## src/rtl/seg7_scan_if.sv

```systemverilog
// Bundle of digit inputs and display pins for the seg7_scan multiplexed display driver.
// The master side drives the BCD digits and watches the display pins; the slave side is the driver.
interface seg7_scan_if;
  logic [3:0] y2;
  logic [3:0] y1;
  logic [3:0] y0;
  logic [2:0] an;
  logic [6:0] seg;
  logic       dp;
  logic       frame;

  modport master (output y2, y1, y0, input an, seg, dp, frame);
  modport slave  (input y2, y1, y0, output an, seg, dp, frame);
endinterface

```

## src/rtl/seg7_scan.sv

```systemverilog
// Time-multiplexed 3-digit active-low 7-segment driver with per-frame snapshot and slot dead time.
// Optional leading-zero blanking is enabled by defining the macro LZB_EN.
module seg7_scan #(
  parameter int SLOT_CYC  = 4,
  parameter int BLANK_CYC = 1,
  parameter int DP_POS    = 1
) (
  input  logic        clk,
  input  logic        rst,
  seg7_scan_if.slave  bus
);

  localparam int                CNT_W  = (SLOT_CYC > 2) ? $clog2(SLOT_CYC) : 1;
  localparam logic [CNT_W-1:0]  LAST_C = CNT_W'(SLOT_CYC - 1);
  localparam logic [1:0]        DP_SEL = 2'(DP_POS);

  typedef enum logic [1:0] {
    SEL_D0 = 2'd0,
    SEL_D1 = 2'd1,
    SEL_D2 = 2'd2
  } sel_e;

  logic             started_q, started_d;
  logic [CNT_W-1:0] cnt_q, cnt_d;
  sel_e             sel_q, sel_d;
  logic [3:0]       snap2_q, snap2_d, snap1_q, snap1_d, snap0_q, snap0_d;
  logic [2:0]       an_q, an_d;
  logic [6:0]       seg_q, seg_d;
  logic             dp_q, dp_d;
  logic             frame_q, frame_d;
  logic             take_snap;
  logic [3:0]       digit;
  logic             dig_blank;
  logic             slot_blank;

  function automatic logic [6:0] bcd_to_seg(input logic [3:0] v);
    case (v)
      4'd0:    bcd_to_seg = 7'h40;
      4'd1:    bcd_to_seg = 7'h79;
      4'd2:    bcd_to_seg = 7'h24;
      4'd3:    bcd_to_seg = 7'h30;
      4'd4:    bcd_to_seg = 7'h19;
      4'd5:    bcd_to_seg = 7'h12;
      4'd6:    bcd_to_seg = 7'h02;
      4'd7:    bcd_to_seg = 7'h78;
      4'd8:    bcd_to_seg = 7'h00;
      4'd9:    bcd_to_seg = 7'h10;
      default: bcd_to_seg = 7'h3F;
    endcase
  endfunction

  // Scan sequencing: the first edge after reset only snapshots, so every frame is 3*SLOT_CYC long.
  always_comb begin
    // NOTE: every output of a combinational block gets a default first so no path can infer a latch.
    started_d = 1'b1;
    cnt_d     = cnt_q;
    sel_d     = sel_q;
    snap2_d   = snap2_q;
    snap1_d   = snap1_q;
    snap0_d   = snap0_q;
    take_snap = 1'b0;
    if (!started_q) begin
      take_snap = 1'b1;
    end else if (cnt_q == LAST_C) begin
      cnt_d = '0;
      case (sel_q)
        SEL_D0:  sel_d = SEL_D1;
        SEL_D1:  sel_d = SEL_D2;
        default: begin
          sel_d     = SEL_D0;
          take_snap = 1'b1;
        end
      endcase
    end else begin
      cnt_d = cnt_q + 1'b1;
    end
    if (take_snap) begin
      snap2_d = bus.y2;
      snap1_d = bus.y1;
      snap0_d = bus.y0;
    end
  end

  // Outputs are registered from next-state so the pins line up with the (sel, cnt) just entered.
  always_comb begin
    case (sel_d)
      SEL_D2:  digit = snap2_d;
      SEL_D1:  digit = snap1_d;
      default: digit = snap0_d;
    endcase
`ifdef LZB_EN
    dig_blank = ((sel_d == SEL_D2) && (snap2_d == 4'd0)) ||
                ((sel_d == SEL_D1) && (snap2_d == 4'd0) && (snap1_d == 4'd0) && (DP_POS != 1));
`else
    dig_blank = 1'b0;
`endif
    slot_blank = int'(cnt_d) < BLANK_CYC;
    an_d       = 3'b111;
    seg_d      = 7'h7F;
    dp_d       = 1'b1;
    frame_d    = take_snap;
    if (!slot_blank) begin
      an_d  = ~(3'b001 << sel_d);
      seg_d = dig_blank ? 7'h7F : bcd_to_seg(digit);
      dp_d  = (2'(sel_d) == DP_SEL) ? 1'b0 : 1'b1;
    end
  end

  always_ff @(posedge clk or negedge rst) begin
    if (!rst) begin
      started_q <= 1'b0;
      cnt_q     <= '0;
      sel_q     <= SEL_D0;
      snap2_q   <= 4'd0;
      snap1_q   <= 4'd0;
      snap0_q   <= 4'd0;
      an_q      <= 3'b111;
      seg_q     <= 7'h7F;
      dp_q      <= 1'b1;
      frame_q   <= 1'b0;
    end else begin
      // NOTE: non-blocking assignments so every register samples pre-edge values.
      started_q <= started_d;
      cnt_q     <= cnt_d;
      sel_q     <= sel_d;
      snap2_q   <= snap2_d;
      snap1_q   <= snap1_d;
      snap0_q   <= snap0_d;
      an_q      <= an_d;
      seg_q     <= seg_d;
      dp_q      <= dp_d;
      frame_q   <= frame_d;
    end
  end

  assign bus.an    = an_q;
  assign bus.seg   = seg_q;
  assign bus.dp    = dp_q;
  assign bus.frame = frame_q;

endmodule
```

## src/flat_wrapper.sv

```systemverilog
// flat-port wrapper written by rule: the top's interface ports become plain ports
module seg7_scan_flat 
#(
  parameter int SLOT_CYC  = 4,
  parameter int BLANK_CYC = 1,
  parameter int DP_POS    = 1
)
  (clk, rst, bus_y2, bus_y1, bus_y0, bus_an, bus_seg, bus_dp, bus_frame);
  seg7_scan_if bus_i ();
  input  logic clk;
  input  logic rst;
  input wire logic [$bits(bus_i.y2)-1:0] bus_y2;
  input wire logic [$bits(bus_i.y1)-1:0] bus_y1;
  input wire logic [$bits(bus_i.y0)-1:0] bus_y0;
  output wire logic [$bits(bus_i.an)-1:0] bus_an;
  output wire logic [$bits(bus_i.seg)-1:0] bus_seg;
  output wire logic [$bits(bus_i.dp)-1:0] bus_dp;
  output wire logic [$bits(bus_i.frame)-1:0] bus_frame;
  assign bus_i.y2 = bus_y2;
  assign bus_i.y1 = bus_y1;
  assign bus_i.y0 = bus_y0;
  assign bus_an = bus_i.an;
  assign bus_seg = bus_i.seg;
  assign bus_dp = bus_i.dp;
  assign bus_frame = bus_i.frame;
  seg7_scan #(.SLOT_CYC(SLOT_CYC), .BLANK_CYC(BLANK_CYC), .DP_POS(DP_POS)) u_core (.clk(clk), .rst(rst), .bus(bus_i));
endmodule
```

## config.mk

```make
export PLATFORM = asap7
export DESIGN_NAME = seg7_scan_flat
export DESIGN_NICKNAME = d
export VERILOG_FILES = /design/src/rtl/seg7_scan_if.sv /design/src/rtl/seg7_scan.sv /design/src/flat_wrapper.sv
export SDC_FILE = /design/constraint.sdc
export NUM_CORES = 1
export LEC_CHECK = 0
export BUFFER_PORTS_ARGS = -buffer_cell BUFx2_ASAP7_75t_R
export CORE_MARGIN = 3
export CORE_UTILIZATION = 55
export CORNER = BC
export DETAILED_ROUTE_END_ITERATION = 10
export GPL_ROUTABILITY_DRIVEN = 0
export PLACE_DENSITY = 0.79
export SLEW_MARGIN = 20
export SYNTH_ARGS = -nofsm -noshare
export SYNTH_HDL_FRONTEND = slang
export SYNTH_SLANG_ARGS = --single-unit
```

## constraint.sdc

```tcl
# times in ps, capacitances in fF
create_clock -name clk -period 590 [get_ports clk]
set_clock_uncertainty 10 [all_clocks]
set_input_delay 59 -clock clk [delete_from_list [all_inputs] [get_ports clk]]
set_output_delay 59 -clock clk [all_outputs]
set_load 5 [all_outputs]
```

; Word level (Yosys, flattened, before mapping)
; Memories as Yosys holds them, arrays and structs flattened.
; Index checks and enable logic that the tools add are counted.
[word_totals]
register_bits = 29
latch_bits = 0
ram_bits = 0
rom_bits = 112
inputBits = 14
output_inout_bits = 12
elab_cells = 37
n_memories = 1
[mem_list]
columns = name, words, width, rd, rd_clocked_by_memory_dff, wr, line
row1 = (no name shown), 16, 7, 1, 0, 0, seg7_scan.sv:37  ; case (v)
[classes]
addsub = 1
mul = 0
div_mod_pow = 0
order_cmp = 1
eq_ne = 4
shifts = 1
mux = 16
bitwise_logic = 1
n_reduce_logical = 2
[op_table]
columns = operator, count
row1 = $mux W4, 3
row2 = $mux W2, 4
row3 = $pmux W4 S2, 1
row4 = $mux W7, 1
row5 = $mux W1, 5
row6 = $eq A2 B1 Y1 const B, 2
row7 = $eq A2 B2 Y1 const B, 2
row8 = $pmux W2 S2, 1
row9 = $mux W3, 1
row10 = $not A3 Y3, 1
row11 = $shl A1 B2 Y3 const A, 1
row12 = $add A2 B1 Y2 const B, 1
row13 = $logic_not A2 Y1, 1
row14 = $lt A2 B1 Y1 const B, 1
row15 = $reduce_or A2 Y1, 1

; Logic depth before layout (Yosys ltp)
; Gate-level depths: netlist of run 1.
; An unclocked memory read counts as a cell.
[depth]
depth_word = 9
mapped_depth = 9
ltp_nobuf = 9

; Least setup slack after synthesis of run 1
; OpenSTA, ideal clock, no wires.
[synth_timing]
kind = register to register
start = register u_core.started_q
end = register u_core.seg_q[3] (netlist: u_core.bus.seg[3])
setup_time_ps = 14.9
arrival_time_ps = 246.7
required_time_ps = 565.1
slack_ps = 318.4
path_stages_with_launch = 9
path_buffers = 0
period_less_slack_ps = 271.6
cell_sequence = DFFASRHQNx1 NOR3x1 OR2x2 AND2x4 INVx2 AND2x2 AOI211x1 NAND2x1 AO221x2
[synth_between]
elab_chain_cells = 5
word_cells_on_any_way = 12
cone_classes = order compare (1) / eq/ne (2) / mux (8) / memory (1)
[synth_lines]
columns = item, line
row1 = from (decl), seg7_scan.sv:23  ; logic started_q, started_d;
row2 = from (signal assigned), seg7_scan.sv:123  ; started_q <= started_d;
row3 = $mux W2 *, seg7_scan.sv:62  ; if (!started_q) begin
row4 = named net u_core.sel_d[1], seg7_scan.sv:25  ; sel_e sel_q, sel_d;
row5 = $eq A2 B1 Y1 or $eq A2 B2 Y1 (tied branches), seg7_scan.sv:86  ; case (sel_d)
row6 = $pmux W4 S2 *, seg7_scan.sv:86
row7 = $mem_v2 Z16 W7 *, n/a
row8 = $mux W7 *, seg7_scan.sv:102  ; if (!slot_blank) begin
row9 = named net u_core.seg_d[3], seg7_scan.sv:28  ; logic [6:0] seg_q, seg_d;
row10 = to (signal assigned), seg7_scan.sv:130  ; seg_q <= seg_d;
row11 = to (decl), seg7_scan.sv:28
; The timed path passes the listed nets; every way through them passes the cells marked *.

; Worst setup path after layout of run 1
; Ends and elaborated chain as after synthesis.

==> flow_summary.yaml, run 1 <==
grt:
  grt_pass1_wl_um: 601
  grt_pass1_vias: 1353
  grt_max_degree: 29
  grt.overflow.total: 0
  grt_usage: 0.0309
routing:
  dr.first_iter.drc_count: 34
  drt_pass1_iterations: 2
  route.antenna.remaining_nets: 0
  wl_um: 380
  routedWlPerCell_um: 1.64
  drc: 0
  avgViaCountPerCell: 5.92
  vias: 1374
place:
  dp_hpwl_um: 314
  io_buffers: 25
  preCtsSetupSlack_ps: 302
yosys:
  synth.avg_cell_area_sq_um: 0.151
  ys_seq_elements: 28
  synth_area_sq_um: 20.4
  yosys-top-cells-area: "DFFASRHQNx1 (52%), AO21x1 (9.0%), AND3x1 (4.3%)"
  ys_seq_area_frac: 0.520
  yosysTopAreaCellShare: 0.520
  synth_cell_type_count: 29
  syn_inst: 135
  yosys_warnings: 1
  synth_area_leader_cell: "DFFASRHQNx1"
cts:
  postCtsSetupBuffers: 0
  htreeDepth: 1
  cts_hold_buf: 0
  cts.clk_slew.worst_paths_ps: 33
  cts_buffer_depth: 2
  cts_tree: "done"
  cts_sinks: 28
  cts_root_buf: "BUFx2"
  cts_resized: 0
  clk_latency_ps: 38
  cts_buffers: 3
worst_setup_path:
  r2r_slack_ps: 298
  critPathKind: "reg2reg"
  startpoint_type: "register"
  crit_arrival_ps: 309
  crit_path_max_fanout: 9
  cp.required_ps: 607
  crit_path_end_kind: "register"
floorplan:
  die_h_um: 12.1
  initial_utilization: 0.595
  fp.dieW_um: 12.1
  die_area_sq_um: 146
  num_rows: 21
  ioPinCount: 26
  core_sq_um: 34.3
sta:
  finalCritPeriodShare: 0.494
  finalSetupViolCount: 0
  max_freq_mhz: 3430
  maxSlewViolCount: 0
  rsz0062_at_grt: "false"
  setup_ws_ps: 298
  relSlewSlack: 0.692
  period_minus_slack_ps: 292
  worst_pin_slew_ps: 98.6
  finalHoldViolCount: 0
  setup-tns-final_ps: 0
power_and_ir_drop:
  power_leakage_nw: 11.1
  ir_drop_mv: 4.37
  power_density_nw_per_um2: 15600
  fin_total_pwr_w: 0.000385
min_path:
  hp-class: "in2reg"
layout:
  nets: 205
  post_route_cells_drive_above_1_share: 0.284
  ff_latch_area_sq_um: 10.6
  finish.utilization: 0.721
  final_common_cell: "TIEHIx1"
  n_fill_cell: 183
  diodes: 0
  layout_common_cells: "TIEHIx1 (29), BUFx2 (28), DFFASRHQNx1 (28), AO21x1 (21), INVx1 (19)"
  area_growth_pct: 21.2
  multi_input_area_sq_um: 8.40
run_status:
  status: "completed"
job:
  maxCapViolations: 0
==> Yosys cell counts, drive strengths merged <==
cell,n
INV,22
TIEHI,1
OR2,4
BUF,2
AOI221,2
OA21,5
OR3,6
AO21,24
AND2,6
AND3,10
OR4,1
AO221,4
AOI211,1
NAND2,2
OR5,1
NOR2,10
DFFASRHQN,28
NOR3,2
XOR2,1
AOI22,1
NAND3,1
AND4,1
==> logic make-up after synthesis <==
family / synth area share
compound gates: 0.195
xor+xnor: 0.00786
buf+inv: 0.0658
flops: 0.520
other cells: 0.00214
simple gates: 0.209
==> routing by layer <==
| metal | wire length [um] | global-route usage |
|---|---|---|
| M7 | 0 | 0 |
| M6 | 0 | 0 |
| M5 | 26 | 0.0153 |
| M4 | 40 | 0.0142 |
| M3 | 188 | 0.0649 |
| M2 | 124 | 0.0561 |
==> report_power, final <==
group	internal, W	switching (W)
Combinational	0.000104	0.000127
Clock	0.0000147	0.0000203
Sequential	0.000106	0.0000134
Total	0.000224	0.000161
==> flip-flops by register name (all words and copies together) (netlist names) <==
signal,flops
u_core.bus.an,2
u_core.bus.dp,1
u_core.bus.frame,1
u_core.bus.seg,7
u_core.cnt_q,2
u_core.sel_q,2
u_core.snap0_q,4
u_core.snap1_q,4
u_core.snap2_q,4
u_core.started_q,1
==> worst paths after layout <==
path | end | start | cells after the start
max | u_core.bus.seg[3] | u_core.started_q | 8
min | u_core.snap0_q[0] | bus_y0[0] | 2
max reg2reg | u_core.bus.seg[3] | u_core.started_q | 8
min reg2reg | u_core.snap2_q[0] | u_core.snap2_q[0] | 2
max in group asynchronous | u_core.bus.an[2] | rst | 1
min in group asynchronous | u_core.snap2_q[0] | rst | 1
==> stage by stage <==
step           cell area [sq um]  instances  hold slack (ps)
6_report                    24.7        232             21.1
5_1_grt                     24.7        232             19.1
4_1_cts                     24.7        232             21.2
3_5_place_dp                24.3        228             43.3
3_3_place_gp                24.3        228             42.8
2_1_floorplan               21.6        163             23.2
==> critical path: stages (launching register included) <==
cell and delay (ps):
DFFASRHQNx1 60, NOR3x1 27, OR2x2 27, AND2x4 17
INVx2 9, AND2x2 21, AOI211x1 44, NAND2x1 33
AO221x2 31
==> final cells by class <==
| class | count | share of cell area |
|---|---|---|
| tap | 42 | 0.0495 |
| tie | 29 | 0.0513 |
| clock buffer | 4 | 0.0159 |
| sequential | 28 | 0.429 |
| inverter | 22 | 0.0407 |
| timing repair buffer | 25 | 0.0737 |
| multi-input combinational | 82 | 0.340 |
(Power assumes the default switching activity.)
==> run 2: changes to the inputs <==
--- a/config.mk
+++ b/config.mk
@@ -5,13 +5,14 @@
 export SDC_FILE = /design/constraint.sdc
 export NUM_CORES = 1
 export LEC_CHECK = 0
+export ABC_AREA = 1
 export BUFFER_PORTS_ARGS = -buffer_cell BUFx2_ASAP7_75t_R
 export CORE_MARGIN = 3
-export CORE_UTILIZATION = 55
+export CORE_UTILIZATION = 52
 export CORNER = BC
 export DETAILED_ROUTE_END_ITERATION = 10
 export GPL_ROUTABILITY_DRIVEN = 0
-export PLACE_DENSITY = 0.79
+export PLACE_DENSITY = 0.77
 export SLEW_MARGIN = 20
 export SYNTH_ARGS = -nofsm -noshare
 export SYNTH_HDL_FRONTEND = slang
==> constraint.sdc (replaced) <==
# times in ps, capacitances in fF
create_clock -name clk -period 240 [get_ports clk]
set_clock_uncertainty 10 [all_clocks]
set_input_delay 24 -clock clk [delete_from_list [all_inputs] [get_ports clk]]
set_output_delay 24 -clock clk [all_outputs]
set_load 5 [all_outputs]
==> flow_summary.yaml, run 2 <==
floorplan:
  fp.dieW_um: 12.9
  die_h_um: 12.9
  num_rows: 24
  die_area_sq_um: 167
  core_sq_um: 44.4
  initial_utilization: 0.560
  ioPinCount: 26
sta:
  worst_pin_slew_ps: 87.2
  rsz0062_at_grt: "true"
  finalCritPeriodShare: 1.05
  period_minus_slack_ps: 252
  maxSlewViolCount: 0
  finalHoldViolCount: 0
  setup-tns-final_ps: -76.3
  setup_ws_ps: -12.4
  relSlewSlack: 0.728
  finalSetupViolCount: 7
  max_freq_mhz: 3960
layout:
  diodes: 0
  nets: 297
  final_common_cell: "BUFx2"
  layout_common_cells: "BUFx2 (54), INVx1 (29), NAND2x1 (29), TIEHIx1 (29), DFFASRHQNx1 (28)"
  design_area_sq_um: 34.0
  final_cells: 330
  largest_reg_flops: 7
  n_fill_cell: 252
  area_growth_pct: 36.5
  post_route_cells_drive_above_1_share: 0.418
worst_setup_path:
  crit_path_end_kind: "register"
  critPathKind: "reg2reg"
  crit_path_max_fanout: 11
  startpoint_type: "register"
  cp.required_ps: 257
  r2r_slack_ps: -12
  crit_arrival_ps: 269
yosys:
  ys.flop_type: "DFFASRHQNx1"
  post-synth-top-count-cell: "NAND2x1"
  ys_async_sr_fraction: 1.00
  yosys_warnings: 1
  syn_inst: 173
  ys_seq_area_frac: 0.427
  yosys-top-cells-area: "DFFASRHQNx1 (43%), OAI21x1 (12%), NAND2x1 (11%)"
  synth.avg_cell_area_sq_um: 0.144
  synth_cell_type_count: 25
  synth_area_sq_um: 24.9
  ys_seq_elements: 28
  yosysTopAreaCellShare: 0.427
  synthTopCellsByCount: "NAND2x1 (31), INVx1 (29), DFFASRHQNx1 (28)"
  synth_area_leader_cell: "DFFASRHQNx1"
min_path:
  hp-class: "in2reg"
job:
  maxCapViolations: 0
cts:
  clk_latency_ps: 38
  htreeDepth: 1
  cts_buffer_depth: 2
  cts_buffers: 3
  cts.clk_slew.worst_paths_ps: 32
  cts_sinks: 28
  cts_root_buf: "BUFx2"
  cts_tree: "done"
power_and_ir_drop:
  ir_drop_mv: 8.56
  swShare: 0.475
  p_seq_frac: 0.214
  p_int_w: 0.000740
  power_leakage_nw: 17.1
  power_density_nw_per_um2: 41500
  p_comb_frac: 0.724
  power.switching_w: 0.000670
  clock_power_share: 0.062
  fin_total_pwr_w: 0.00141
place:
  dp.cells: 295
  dp_hpwl_um: 384
  placed_cell_area_sq_um: 31.1
  io_buffers: 25
routing:
  wl_um: 474
  routedWlPerCell_um: 1.44
  route.antenna.remaining_nets: 0
  drc: 0
  dr.first_iter.drc_count: 23
  drt_pass1_iterations: 2
  avgViaCountPerCell: 5.17
  vias: 1707
run_status:
  status: "finished, violations left"
  violations: "negative setup slack"
grt:
  grt.overflow.total: 0
  grt_usage: 0.0369
  grt_pass1_vias: 1672
  grt_pass1_wl_um: 801
  grt_max_degree: 22
==> run 2: repair_timing <==
item | CTS | global route
hold buffers | 26 | 0
setup buffers | 5 | 0
pin swaps | 8 | 0
endpoints found under the hold margin | 30 | 0
setup endpoints to repair | 7 | 7
resized for setup | 1 | 1
==> run 2: logic make-up after synthesis <==
group,Yosys count,synth area share
and+or+nand+nor,68,0.291
buffers and inverters,38,0.0973
AOI/OAI and AO/OA,35,0.164
DFF,28,0.427
xor gates and xnor gates,3,0.0193
other,1,0.00176
==> run 2: area by class of cell <==
| class | instances | area, sq um | share of cell area |
|---|---|---|---|
| inverter | 31 | 1.39 | 0.0408 |
| clock buffer | 4 | 0.394 | 0.0116 |
| multi-input combinational | 106 | 11.9 | 0.351 |
| timing repair buffer | 84 | 6.98 | 0.206 |
| tap | 48 | 1.40 | 0.0412 |
| tie | 29 | 1.27 | 0.0374 |
| sequential | 28 | 10.6 | 0.313 |
==> run 2: worst max-delay path: stages, from the launching register on <==
cell	delay, ps
DFFASRHQNx1	56
BUFx6f	20
NOR3x2	12
NOR2x2	12
INVx2	23
OAI21x1	12
NOR2x1	10
NOR2x1	13
NAND2x2	16
NOR2x2	11
OA21x2	31
NAND2x2	11
==> run 2: routing by layer <==
layer	GRT usage	part of all wire	wire [um]	vias up
M7	0	0	0	-
M6	0	0	0	0
M5	0.00584	0.011	5	2
M4	0.0153	0.093	44	10
M3	0.0732	0.48	227	83
M2	0.0838	0.41	196	903
M1	-	-	-	709
==> run 2: final timing paths <==
| kind | endpoint | cells past startpoint | startpoint |
|---|---|---|---|
| setup reg to reg | u_core.bus.seg[3] | 11 | u_core.cnt_q[0] |
| setup / recovery | u_core.bus.seg[3] | 11 | u_core.cnt_q[0] |
| max in group asynchronous | u_core.snap0_q[1] | 4 | rst |
| min in group asynchronous | u_core.snap0_q[3] | 3 | rst |
| hold / removal | u_core.snap0_q[2] | 3 | bus_y0[2] |
| hold reg to reg | u_core.snap2_q[0] | 1 | u_core.snap2_q[0] |
==> run 2: power groups by stage <==
stage	Combinational [W]	Clock, W	Sequential, W
2_1_floorplan	0.000752	0	0.000308
3_3_place_gp	0.000974	0	0.000306
3_5_place_dp	0.000981	0	0.000306
4_1_cts	0.00103	0.0000890	0.000301
5_1_grt	0.00107	0.0000929	0.000305
6_report	0.00102	0.0000875	0.000302
==> run 2: through the flow <==
step / setup slack [ps] / util / hold slack, ps
final: -12.4 / 0.764 / 0.822
after global routing: -20.4 / 0.764 / 0.416
after global placement: -9.11 / 0.699 / 28.6
after CTS: -12.0 / 0.763 / 0.364
after detailed placement: -11.9 / 0.699 / 29.1
after floorplan: -24.9 / - / -11.8
